===== config.mk =====
export PLATFORM = ihp-sg13g2
export DESIGN_NAME = pixel_fetch
export DESIGN_NICKNAME = d
export VERILOG_FILES = /design/src/rtl/pixel_fetch.sv
export SDC_FILE = /design/constraint.sdc
export NUM_CORES = 1
export LEC_CHECK = 0
export ABC_AREA = 1
export BUFFER_PORTS_ARGS = -buffer_cell sg13g2_buf_2
export CAP_MARGIN = 20
export CORE_UTILIZATION = 30
export CTS_CLUSTER_SIZE = 8
export DETAILED_ROUTE_END_ITERATION = 8
export SYNTH_ARGS = -nofsm -noshare
export SYNTH_HDL_FRONTEND = slang
export SYNTH_SLANG_ARGS = --single-unit

===== constraint.sdc =====
create_clock -name clk -period 1.81 [get_ports clk]
set_input_delay 0.181 -clock clk [delete_from_list [all_inputs] [get_ports clk]]
set_output_delay 0.181 -clock clk [all_outputs]
set_load 0.05 [all_outputs]

===== src/rtl/pixel_fetch.sv =====
// Framebuffer fetch for a scaled image window: turns VGA hc/vc into framebuffer
// reads and delivers pixel color plus delayed sync/visible flags 3 cycles later.
module pixel_fetch #(
   parameter int          IMG_W      = 160,
   parameter int          IMG_H      = 120,
   parameter int          SCALE_LOG2 = 2,
   parameter logic [7:0]  BG_COLOR   = 8'h00
) (
   input  logic        clk,
   input  logic        rst,
   input  logic [10:0] hc,
   input  logic [10:0] vc,
   input  logic        visible_in,
   input  logic        hsync_in,
   input  logic        vsync_in,
   output logic [15:0] fb_addr,
   output logic        fb_rd_en,
   input  logic [7:0]  fb_data,
   output logic [7:0]  color_out,
   output logic        visible_out,
   output logic        hsync_out,
   output logic        vsync_out,
   output logic        frame_start
);

   localparam int          WIN_W    = IMG_W << SCALE_LOG2;
   localparam int          WIN_H    = IMG_H << SCALE_LOG2;
   localparam logic [10:0] SUB_MASK = 11'((1 << SCALE_LOG2) - 1);

   logic        in_win;
   logic        line_start;
   logic        frame_top;
   logic        row_step;
   logic [15:0] row_base;
   logic [15:0] row_base_next;
   logic [15:0] column;
   logic [15:0] addr_calc;

   // pipeline flags: stage 1 (address issued), stage 2 (data returned by RAM)
   logic win1, vis1, hs1, vs1, fs1;
   logic win2, vis2, hs2, vs2, fs2;

   always_comb begin
      in_win     = visible_in && (32'(hc) < WIN_W) && (32'(vc) < WIN_H);
      line_start = (hc == '0);
      frame_top  = line_start && (vc == '0);
      row_step   = line_start && (vc != '0) && ((vc & SUB_MASK) == '0)
                   && (32'(vc) < WIN_H);
      column     = 16'(hc >> SCALE_LOG2);
   end

   // row_base_next equals row_base except at line start, so using it for the
   // address gives the same-cycle bypass of the hc==0 update for free.
   always_comb begin
      row_base_next = row_base;
      if (frame_top)
         row_base_next = '0;
      else if (row_step)
         row_base_next = row_base + 16'(IMG_W);
      addr_calc = row_base_next + column;
   end

   always_ff @(posedge clk) begin
      if (rst)
         row_base <= '0;
      else
         row_base <= row_base_next;
   end

   always_ff @(posedge clk) begin
      if (rst) begin
         fb_addr  <= '0;
         fb_rd_en <= 1'b0;
         win1     <= 1'b0;
         vis1     <= 1'b0;
         hs1      <= 1'b0;
         vs1      <= 1'b0;
         fs1      <= 1'b0;
      end else begin
         if (in_win)
            fb_addr <= addr_calc;
         fb_rd_en <= in_win;
         win1     <= in_win;
         vis1     <= visible_in;
         hs1      <= hsync_in;
         vs1      <= vsync_in;
         fs1      <= frame_top && visible_in;
      end
   end

   // The RAM's registered output is the stage-2 capture; only the flags move here.
   always_ff @(posedge clk) begin
      if (rst) begin
         win2 <= 1'b0;
         vis2 <= 1'b0;
         hs2  <= 1'b0;
         vs2  <= 1'b0;
         fs2  <= 1'b0;
      end else begin
         win2 <= win1;
         vis2 <= vis1;
         hs2  <= hs1;
         vs2  <= vs1;
         fs2  <= fs1;
      end
   end

   always_ff @(posedge clk) begin
      if (rst) begin
         color_out   <= '0;
         visible_out <= 1'b0;
         hsync_out   <= 1'b0;
         vsync_out   <= 1'b0;
         frame_start <= 1'b0;
      end else begin
         if (!vis2)
            color_out <= '0;
         else if (win2)
            color_out <= fb_data;
         else
            color_out <= BG_COLOR;
         visible_out <= vis2;
         hsync_out   <= hs2;
         vsync_out   <= vs2;
         frame_start <= fs2;
      end
   end

endmodule

* Yosys cells after proc, flatten, opt, wreduce, memory -nomap -nowiden
Cells that the tools add are included.
** Operators by class
- Magnitude comparators :: 2
- Reduce and logical (&&, ||, !) cells :: 12
- Add/sub/neg operators :: 2
- Bitwise operators :: 2
- $mul :: 0
- Equality and inequality tests :: 0
- Div/mod/pow operators :: 0
- Shift operators :: 0
- Muxes and demuxes :: 2
** Operators with widths (count)
- 11-bit zero test :: 3
- 16-bit 2-to-1 mux :: 2
- 16-bit by 8-bit adder with 16-bit output (second input constant) :: 1
- 16-bit by 9-bit adder with 16-bit output :: 1
- 11-bit by 10-bit < comparator with 1-bit output (second input constant) :: 1
- 11-bit by 9-bit < comparator with 1-bit output (second input constant) :: 1
- 11-bit nonzero test :: 1
- 1-bit logical AND :: 7
- 3-bit OR reduction :: 1
- 1-bit NOT :: 2
** Storage, ports and cells
- Memories kept :: 0
- Register bits :: 54
- Bits in latches :: 0
- Bits in writable memories :: 0
- Output and inout bits :: 29
- Input port bits :: 35
- Logic and storage cells :: 37
- Bits in read-only memories :: 0

* Depth between registers and ports, before layout
Gate-level depths: netlist of run 1.
- Depth after elaboration :: 7
- Depth in mapped cells :: 21
- Mapped depth without buffers :: 21

* Least setup slack after synthesis of run 1
OpenSTA, ideal clock, no wires.
- Kind :: in2reg
- Start point :: input hc[4]
- End point :: register fb_addr[11]
- Slack :: 0.152 ns
- Arrival time :: 1.535 ns
- Library setup time :: 0.123 ns
- Path buffers :: 0
- Data required time :: 1.687 ns
- Stages :: 16
- Path through :: nor2_2 nand2_2 nor3_2 nand4_1 nor2_1 a21oi_1 o21ai_1 nor2_2 nand2b_1 inv_2 nand3_1 nand2_2 nand3_1 o21ai_1 nand2b_2 a21oi_2
** Between the ends
- Cells in the longest elaborated chain, start to end :: 7
- Elaborated cells on any way between the ends :: 11
- Classes of those cells :: add/sub: 1; order compare: 1; mux: 2; reduce/logical: 7
** Ends and longest elaborated chain
- start: declaration :: line 11 : input logic [10:0] hc,
- 11-bit zero test :: line 45 : line_start = (hc == '0);
- 1-bit logical AND (2 in a row) :: line 47 : row_step = line_start && (vc != '0) && ((vc & SUB_MASK) == '0)
- 1-bit logical AND :: line 48 : && (32'(vc) < WIN_H);
- 16-bit 2-to-1 mux :: line 58 : else if (row_step)
- 16-bit 2-to-1 mux :: line 56 : if (frame_top)
- 16-bit by 9-bit adder with 16-bit output :: line 60 : addr_calc = row_base_next + column;
- end signal: assignment :: line 81 : fb_addr <= addr_calc;
- end: declaration :: line 16 : output logic [15:0] fb_addr,
Parallel ways exist; a longest one is shown, timed or not.
A chain may end at the register's enable or synchronous reset.

* Worst setup path after layout of run 1
- Start point :: input hc[2]
- End point :: register fb_addr[11]
Same word-level chain as after synthesis.

==> results of run 1 <==
sequential cells by signal (all words and copies together) (netlist names):
register	cells
fs1	1
visible_out	1
win2	1
fs2	1
win1	1
row_base	16
vsync_out	1
fb_addr	16
hsync_out	1
vis2	1
vs1	1
frame_start	1
hs2	1
vs2	1
vis1	1
hs1	1
color_out	8
routing by layer:
layer   track usage (%)  share of wire (%)  up-vias
Metal1                -                  -     1357
Metal2            12.39                 54      947
Metal3            8.200                 45       27
Metal4                0                1.4        0
Metal5                0                  0        -
kinds of logic (layout without fill, tap and decap cells):
family	count (synthesis)	in the layout	share of synthesized area [%]
AOI/OAI and AO/OA	42	42	8.441
xor gates and xnor gates	12	12	3.604
buffers and inverters	40	180	4.880
DFF	54	54	54.73
other	1	54	0.1502
and+or+nand+nor	158	158	28.19
worst paths after layout:
check / start / endpoint / slack (ps)
max reg2reg: row_base[5] / fb_addr[13] / 210
min reg2reg: vs2 / vsync_out / 260
max: hc[2] / fb_addr[11] / 140
min: fb_data[1] / color_out[1] / 90
where the power goes:
part	total [mW]	switching [mW]	internal [mW]
sequential	1.63	0.00348	1.63
combinational	0.140	0.0774	0.0626
clock	0.439	0.252	0.187
total	2.21	0.333	1.88
synth_stat cells (3+ instances only):
cell type  number
nand2_1        41
nor2b_1        25
buf_1           8
nor3_1          5
dfrbpq_1       54
inv_1          30
xnor2_1         7
xor2_1          5
nand2b_1        8
nand2_2         5
nor3_2          3
a21oi_1        17
nand3_1        12
o21ai_1        15
a22oi_1         7
nand4_1         3
nor2_2         13
nor2_1         38
critical path, stage by stage:
cell and delay (ps):
buf_16 60, nor2_2 60, nand2_2 70, nor3_2 130, nand4_1 170, nor2_1 120
a21oi_1 80, o21ai_1 90, nor2_2 70, nand2b_1 100, inv_2 40, nand3_1 150
nand2_2 70, nand3_1 140, o21ai_1 150, nand2b_2 70, a21oi_2 60
repair_timing:
action / CTS / global route
setup buffers: 0 / 6
hold endpoints to repair: 0 / 0
setup endpoints to repair: 0 / 7
resized for setup: 0 / 11
cell type report:
cell class | instances | area, µm²
clock buffers | 9 | 130.6
clock inverters | 2 | 10.89
fillers | 1017 | 9223
inverters | 32 | 177.8
multi-input cells | 212 | 1969
flip-flops and latches | 54 | 2645
tie cells | 54 | 391.9
repair buffers | 137 | 1199
==> results.tsv, run 1 <==
metric	value	unit
status	finished clean	
grt_pass1_vias	2469	
setup_viol	0	
grt_pass1_wl	15100	µm
hold_viol	0	
fin_crit_sh	92.52	%
drv_slew	0	
metal3_length	4201	µm
synth_top_cell_by_area	dfrbpq_1	
routed_via_density	4.662	
initial_core_util	30.69	%
crit_type	input pin to register	
critPathLaunchType	input pin	
syn_area_per_cell	15.74	µm²
p_leak	597.6	nW
cts_made_buffers	9	
dp.cells	483	
drtAntennaViolNets	0	
fin_nets	535	
synth_area	4834	µm²
drive_gt1_share	21.20	%
ys_seq_area_share	54.73	%
worst_pin_slew	194.1	ps
clockBufferDepth	2	
yosysUniqueCellTypes	26	
grt_max_degree	9	
cts_root_buf	buf_4	
std_cell_rows	33	
reg2regPathDepth	17	
globalRouteOverflowTotal	0	
place_area	6231	µm²
finalCriticalPeriod	1675	ps
path_max_fanout	3	
final_common_cell	buf_1	
ys_ff_latch	54	
drv_cap	0	
vias	2331	
die_h	161.9	µm
finalInstanceArea	6525	µm²
clkSinkCount	54	
synthCells	307	
metal2_length	5033	µm
area_growth	34.98	%
fin_skew	6.492	ps
clk_pin_slew	50	ps
route.metal4.wl	132	µm
power	2.209	mW
wl	9367	µm
grt_usage	5.032	%
final_util	41.43	%
yosysWarnings	1	
power_density	338.5	nW/µm²
yosys_most_used_dff	dfrbpq_1	
numPortBuffers	63	
drtPass1Iterations	4	
slew_headroom	92.26	%
min_path_type	input pin to register	
fanout_violations	0	
cp.arrival	1800	ps
max-vdd-ir-drop	0.008596	V
setup_ws	135.3	ps
dpl_worst_slack	-140.2	ps
fmax	597.1	MHz
num_antenna_cells	0	
wl_per_cell	18.73	µm
required	1930	ps
rsz0062_at_grt	true	
die_w	161.9	µm
taps	0	
hold_buffers	0	
antenna_found_initial	0	
layoutNonFillerInstCount	500	
min_path_cells	2	
cp-end-kind	register	
dp_hpwl	7768	µm
drc	0	
cts_tree	built	
timing.hold.ws	89.60	ps
gp_congestion	0.4769	
core	15750	µm²
most-common-layout-cells	buf_1 (71), buf_2 (61), dfrbpq_1 (54), tiehi (54), nand2_1 (39)	
insertion_delay	240	ps
cts.htree.levels	3	
synthTopCellsByArea	dfrbpq_1 (55%), nand2_1 (6.2%), nor2_1 (5.7%)	
ios	64	
setup-tns-final	0	ps
drt_iter0_markers	126	
die_area	26220	µm²
yosys.area.top_type_share	54.73	%
Note: power is estimated with default switching activity, not from simulation.
==> run 2, diff against run 1 <==
--- a/config.mk
+++ b/config.mk
@@ -8,6 +8,7 @@
 export ABC_AREA = 1
 export BUFFER_PORTS_ARGS = -buffer_cell sg13g2_buf_2
 export CAP_MARGIN = 20
+export CORE_ASPECT_RATIO = 1.1
 export CORE_UTILIZATION = 30
 export CTS_CLUSTER_SIZE = 8
 export DETAILED_ROUTE_END_ITERATION = 8
==> results.tsv, run 2 (synthesis results as in run 1) <==
metric	value	unit	change
cts_tree	built		unchanged
drive_gt1_share	22.06	%	was 21.20%
grt_usage	4.837	%	was 5.032%
dpl_worst_slack	-182.3	ps	was -140.2 ps
drc	0		unchanged
drv_slew	0		unchanged
cp-end-kind	register		unchanged
min_path_type	input pin to register		unchanged
fin_skew	8.847	ps	was 6.492 ps
most-common-layout-cells	buf_1 (65), buf_2 (62), dfrbpq_1 (54), tiehi (54), nand2_1 (38)		was buf_1 (71), buf_2 (61), dfrbpq_1 (54), tiehi (54), nand2_1 (39)
cp.arrival	1850	ps	was 1800 ps
dp.cells	483		unchanged
clk_pin_slew	50	ps	about the same
dp_hpwl	7583	µm	was 7768 µm
vias	2353		was 2331
std_cell_rows	34		was 33
drt_iter0_markers	55		was 126
cts_root_buf	buf_4		unchanged
grt_pass1_vias	2468		was 2469
path_max_fanout	3		unchanged
cts_setup_buffers	0		unchanged
finalCriticalPeriod	1727	ps	was 1675 ps
layoutNonFillerInstCount	494		was 500
crit_path_end	fb_addr[11]		unchanged
reg2regPathDepth	15		was 17
final_common_cell	buf_1		unchanged
cts.htree.levels	3		unchanged
status	finished clean		unchanged
reg2reg_slack	190	ps	was 210 ps
critPathLaunchType	input pin		unchanged
ios	64		unchanged
required	1930	ps	about the same
grt_max_degree	9		unchanged
power_density	341.0	nW/µm²	was 338.5 nW/µm²
die_h	168.1	µm	was 161.9 µm
setup_viol	0		unchanged
crit_type	input pin to register		unchanged
area_growth	34.12	%	was 34.98%
globalRouteOverflowTotal	0		unchanged
fanout_violations	0		unchanged
die_w	156.0	µm	was 161.9 µm
initial_core_util	31.22	%	was 30.69%
startpoint	vc[0]		was hc[2]
wl	9322	µm	was 9367 µm
wl_per_cell	18.87	µm	was 18.73 µm
drtPass1Iterations	4		unchanged
clockBufferDepth	2		unchanged
clkSinkCount	54		unchanged
top_regs	fb_addr (16), row_base (16), color_out (8)		unchanged
setup_ws	83.08	ps	was 135.3 ps
cts_made_buffers	9		unchanged
p_leak	584.5	nW	was 597.6 nW
gp_congestion	0.5608		was 0.4769
num_antenna_cells	0		unchanged
core	15480	µm²	was 15750 µm²
die_area	26230	µm²	was 26220 µm²
antenna_found_initial	0		unchanged
reg2reg_from	row_base[6]		was row_base[5]
slew_headroom	92.60	%	was 92.26%
grt_pass1_wl	14560	µm	was 15100 µm
rsz0062_at_grt	true		unchanged
fin_nets	529		was 535
drv_cap	0		unchanged
insertion_delay	240	ps	about the same
drtAntennaViolNets	0		unchanged
reg2reg_to	fb_addr[11]		was fb_addr[13]
fmax	579.1	MHz	was 597.1 MHz
max-vdd-ir-drop	0.007276	V	was 0.008596 V
timing.hold.ws	92.96	ps	was 89.60 ps
taps	0		unchanged
fillers	1002		was 1017
hold_viol	0		unchanged
worst_pin_slew	185.5	ps	was 194.1 ps
routed_via_density	4.763		was 4.662
fin_crit_sh	95.41	%	was 92.52%
numPortBuffers	63		unchanged
==> run 2: cell count changes in the layout (fill, tap and decap cells not counted), sizes merged <==
cell  before  now
buf      146  140
==> run 2: critical path, cell delays in order <==
cell      delay (ps)
buf_2             60
nor2_2            70
nand2_1           70
nor3_2           120
inv_1             60
nand4_1           60
buf_1             90
nor2_2            40
a21oi_1          100
o21ai_1          100
buf_1            100
nand2_2           40
nand2b_1          70
inv_2             30
nand3_1          160
nand2_2           80
nand3_1          140
o21ai_1          140
nand2b_2          70
a21oi_2           60
==> run 2: repair_timing <==
action,4_1_cts,5_1_grt
gates resized for setup,0,14
endpoints found under the setup margin,0,7
hold buffers,0,0
==> run 2: final cells by class <==
class | count | area, µm² | area share, %
repair buffers | 131 | 1150 | 17.74
multi-input cells | 212 | 1974 | 30.45
inverters | 32 | 179.6 | 2.771
flip-flops and latches | 54 | 2645 | 40.81
clock inverters | 2 | 10.89 | 0.1679
tie cells | 54 | 391.9 | 6.045
clock buffers | 9 | 130.6 | 2.015
==> run 2: power breakdown <==
group	switching, mW	total [mW]	internal (mW)
registers	0.00376	1.63	1.63
clock network	0.253	0.441	0.187
logic	0.0778	0.140	0.0625
==> run 2: metal layers <==
layer   track usage [%]  part of all wire [%]  up-vias  routed length (µm)
Metal1                -                     -     1340                   -
Metal2            11.88                    53      984                4983
Metal3            7.864                    46       29                4259
Metal4                0                  0.84        0                  78
Metal5                0                     0        -                   0
==> run 2: stage by stage <==
step | power, mW | instance area [µm²] | utilization, % | setup TNS (ps)
after global placement | 1.782 | 6229 | 40.23 | -709.3
after detailed placement | 1.784 | 6229 | 40.23 | -882.1
final | 2.211 | 6483 | 41.87 | 0
after global routing | 2.287 | 6483 | 41.87 | -88.62
after floorplan | 1.725 | 5218 | - | 0
after CTS | 2.223 | 6370 | 41.14 | 0
==> run 2: worst min-delay path by stage <==
stage                           from            to  slack [ps]  depth (start not counted)
after floorplan                  fs2   frame_start         250                          1
after global placement          vis1          vis2         250                          1
after detailed placement         fs2   frame_start         250                          1
after CTS                 fb_data[5]  color_out[5]          80                          2
after global routing      fb_data[1]  color_out[1]          70                          2
final                     fb_data[5]  color_out[5]          90                          2
==> run 3, diff against run 2 <==
--- a/config.mk
+++ b/config.mk
@@ -12,6 +12,7 @@
 export CORE_UTILIZATION = 30
 export CTS_CLUSTER_SIZE = 8
 export DETAILED_ROUTE_END_ITERATION = 8
+export SETUP_SLACK_MARGIN = 0.3
 export SYNTH_ARGS = -nofsm -noshare
 export SYNTH_HDL_FRONTEND = slang
 export SYNTH_SLANG_ARGS = --single-unit
==> constraint.sdc (replaced) <==
create_clock -name clk -period 1.7 [get_ports clk]
set_input_delay 0.17 -clock clk [delete_from_list [all_inputs] [get_ports clk]]
set_output_delay 0.17 -clock clk [all_outputs]
set_load 0.05 [all_outputs]
==> results.tsv, run 3 (synthesis results as in run 1) <==
metric	value	unit	change
antenna_found_initial	0		unchanged
fmax	582.1	MHz	
clockBufferDepth	2		unchanged
comb_power_share	6.5	%	was 6.3%
std_cell_rows	34		unchanged
grt_max_degree	9		unchanged
wl	10540	µm	was 9322 µm
metal3_length	4483	µm	was 4259 µm
place_area	6310	µm²	was 6229 µm²
cts_made_buffers	9		unchanged
multiInputGateArea	2034	µm²	was 1974 µm²
seq_power_share	73.5	%	was 73.7%
path_max_fanout	5		was 3
ios	64		unchanged
reg2regPathDepth	17		was 15
power_density	337.2	nW/µm²	was 341.0 nW/µm²
setup-tns-final	-50.61	ps	was 0 ps
hold_viol	0		unchanged
grt_pass1_vias	2663		was 2468
cts_tree	built		unchanged
fanout_violations	0		unchanged
routed_via_density	4.659		was 4.763
p_int	1.999	mW	was 1.875 mW
taps	0		unchanged
top_regs	fb_addr (16), row_base (16), color_out (8)		unchanged
required	1820	ps	was 1930 ps
die_w	156.0	µm	unchanged
route.metal4.wl	180	µm	was 78 µm
clkPwrFrac	19.9	%	about the same
finalCriticalPeriod	1718	ps	
drv_slew	0		unchanged
critPathLaunchType	input pin		unchanged
swShare	15.30	%	was 15.15%
die_area	26230	µm²	unchanged
num_antenna_cells	0		unchanged
status	finished, violations left		was finished clean
dp_hpwl	8027	µm	was 7583 µm
fillers	963		was 1002
grt_usage	5.443	%	was 4.837%
fin_skew	8.293	ps	was 8.847 ps
dpl_worst_slack	-344.1	ps	was -182.3 ps
setup_ws	-18.02	ps	was 83.08 ps
wl_per_cell	19.03	µm	was 18.87 µm
die_h	168.1	µm	unchanged
switchingPower	0.3611	mW	was 0.3350 mW
globalRouteOverflowTotal	0		unchanged
min_path_cells	2		unchanged
slew_headroom	92.57	%	was 92.60%
final_common_cell	buf_1		unchanged
crit_top_cell	buf_1		
cp_slowest_cell	nor3_2		was nand3_1
drive_gt1_share	24.01	%	was 22.06%
core	15480	µm²	unchanged
cts_root_buf	buf_4		unchanged
clkSinkCount	54		unchanged
fin_crit_sh	101.1	%	
area_growth	44.82	%	was 34.12%
cp-end-kind	register		unchanged
cts.htree.levels	3		unchanged
drtPass1Iterations	4		unchanged
vias	2581		was 2353
drtAntennaViolNets	0		unchanged
max-vdd-ir-drop	0.007816	V	was 0.007276 V
worst_pin_slew	186.3	ps	was 185.5 ps
initial_core_util	31.22	%	unchanged
grt_pass1_wl	16340	µm	was 14560 µm
numPortBuffers	63		unchanged
p_leak	559.4	nW	was 584.5 nW
drc	0		unchanged
most-common-layout-cells	buf_1 (119), buf_2 (67), dfrbpq_1 (54), tiehi (54)		was buf_1 (65), buf_2 (62), dfrbpq_1 (54), tiehi (54), nand2_1 (38)
finalInstanceArea	7000	µm²	was 6483 µm²
violations	negative setup slack		
max_stage_delay	130	ps	was 160 ps
clk_pin_slew	50	ps	about the same
gp_congestion	0.5695		was 0.5608
cp.arrival	1830	ps	was 1850 ps
hold_buffers	0		unchanged
drv_cap	0		unchanged
rsz0062_at_grt	true		unchanged
fin_nets	589		was 529
insertion_delay	240	ps	about the same
metal2_length	5881	µm	was 4983 µm
crit_type	input pin to register		unchanged
min_path_type	input pin to register		unchanged
setup_viol	4		was 0
drt_iter0_markers	85		was 55
final_util	45.21	%	was 41.87%
seq_area	2645	µm²	unchanged
[run 3: changes by cell type in the layout (fill, tap and decap cells not counted), moves of 5 or more]
cell	delta
nand2_1	-6
nand2_2	+6
buf_2	+5
buf_1	+54
[run 3: layer usage]
metal	part of all wire, %	global-route usage [%]	up-vias
Metal1	-	-	1455
Metal2	56	14.00	1075
Metal3	43	8.349	51
Metal4	1.7	0	0
Metal5	0	0	-
[run 3: power groups by stage]
stage               Sequential [mW]  Clock (mW)  Combinational, mW
detailed placement             1.76           0              0.141
global route                   1.73       0.541              0.169
finish                         1.73       0.471              0.154
floorplan                      1.78           0             0.0597
CTS                            1.73       0.495              0.146
global placement               1.76           0              0.139
[run 3: worst max-delay path, delay by kind of cell]
| kind | cells | cell delay (ps) |
|---|---|---|
| AOI/OAI and AO/OA | 1 | 70 |
| buffers and inverters | 18 | 1220 |
| and+or+nand+nor | 6 | 390 |
[run 3: worst paths after layout]
kind	end	from	slack, ps
setup / recovery	row_base[5]	hc[4]	-20
hold / removal	color_out[5]	fb_data[5]	80
setup reg to reg	fb_addr[15]	row_base[6]	90
hold reg to reg	vs2	vs1	260
[run 3: what timing repair did]
item,in CTS,in global routing
gates cloned,0,0
setup buffers,44,6
resized for setup,21,17
pin swaps,20,22
endpoints found under the setup margin,11,18
[run 3: metrics by stage]
step           instances  total power, mW  hold WS [ps]
4_1_cts              548            2.375         71.93
6_report             554            2.360         84.05
5_1_grt              554            2.442         55.51
3_5_place_dp         493            1.901         252.4
2_1_floorplan        360            1.837         246.4
3_3_place_gp         493            1.899         249.7
[run 3: layout make-up]
type	instances	area share [%]
inverter	32	2.644
multi-input combinational	212	29.06
tie	54	5.599
sequential	54	37.79
timing repair buffer	191	22.89
clock buffer	9	1.866
clock inverter	2	0.1555
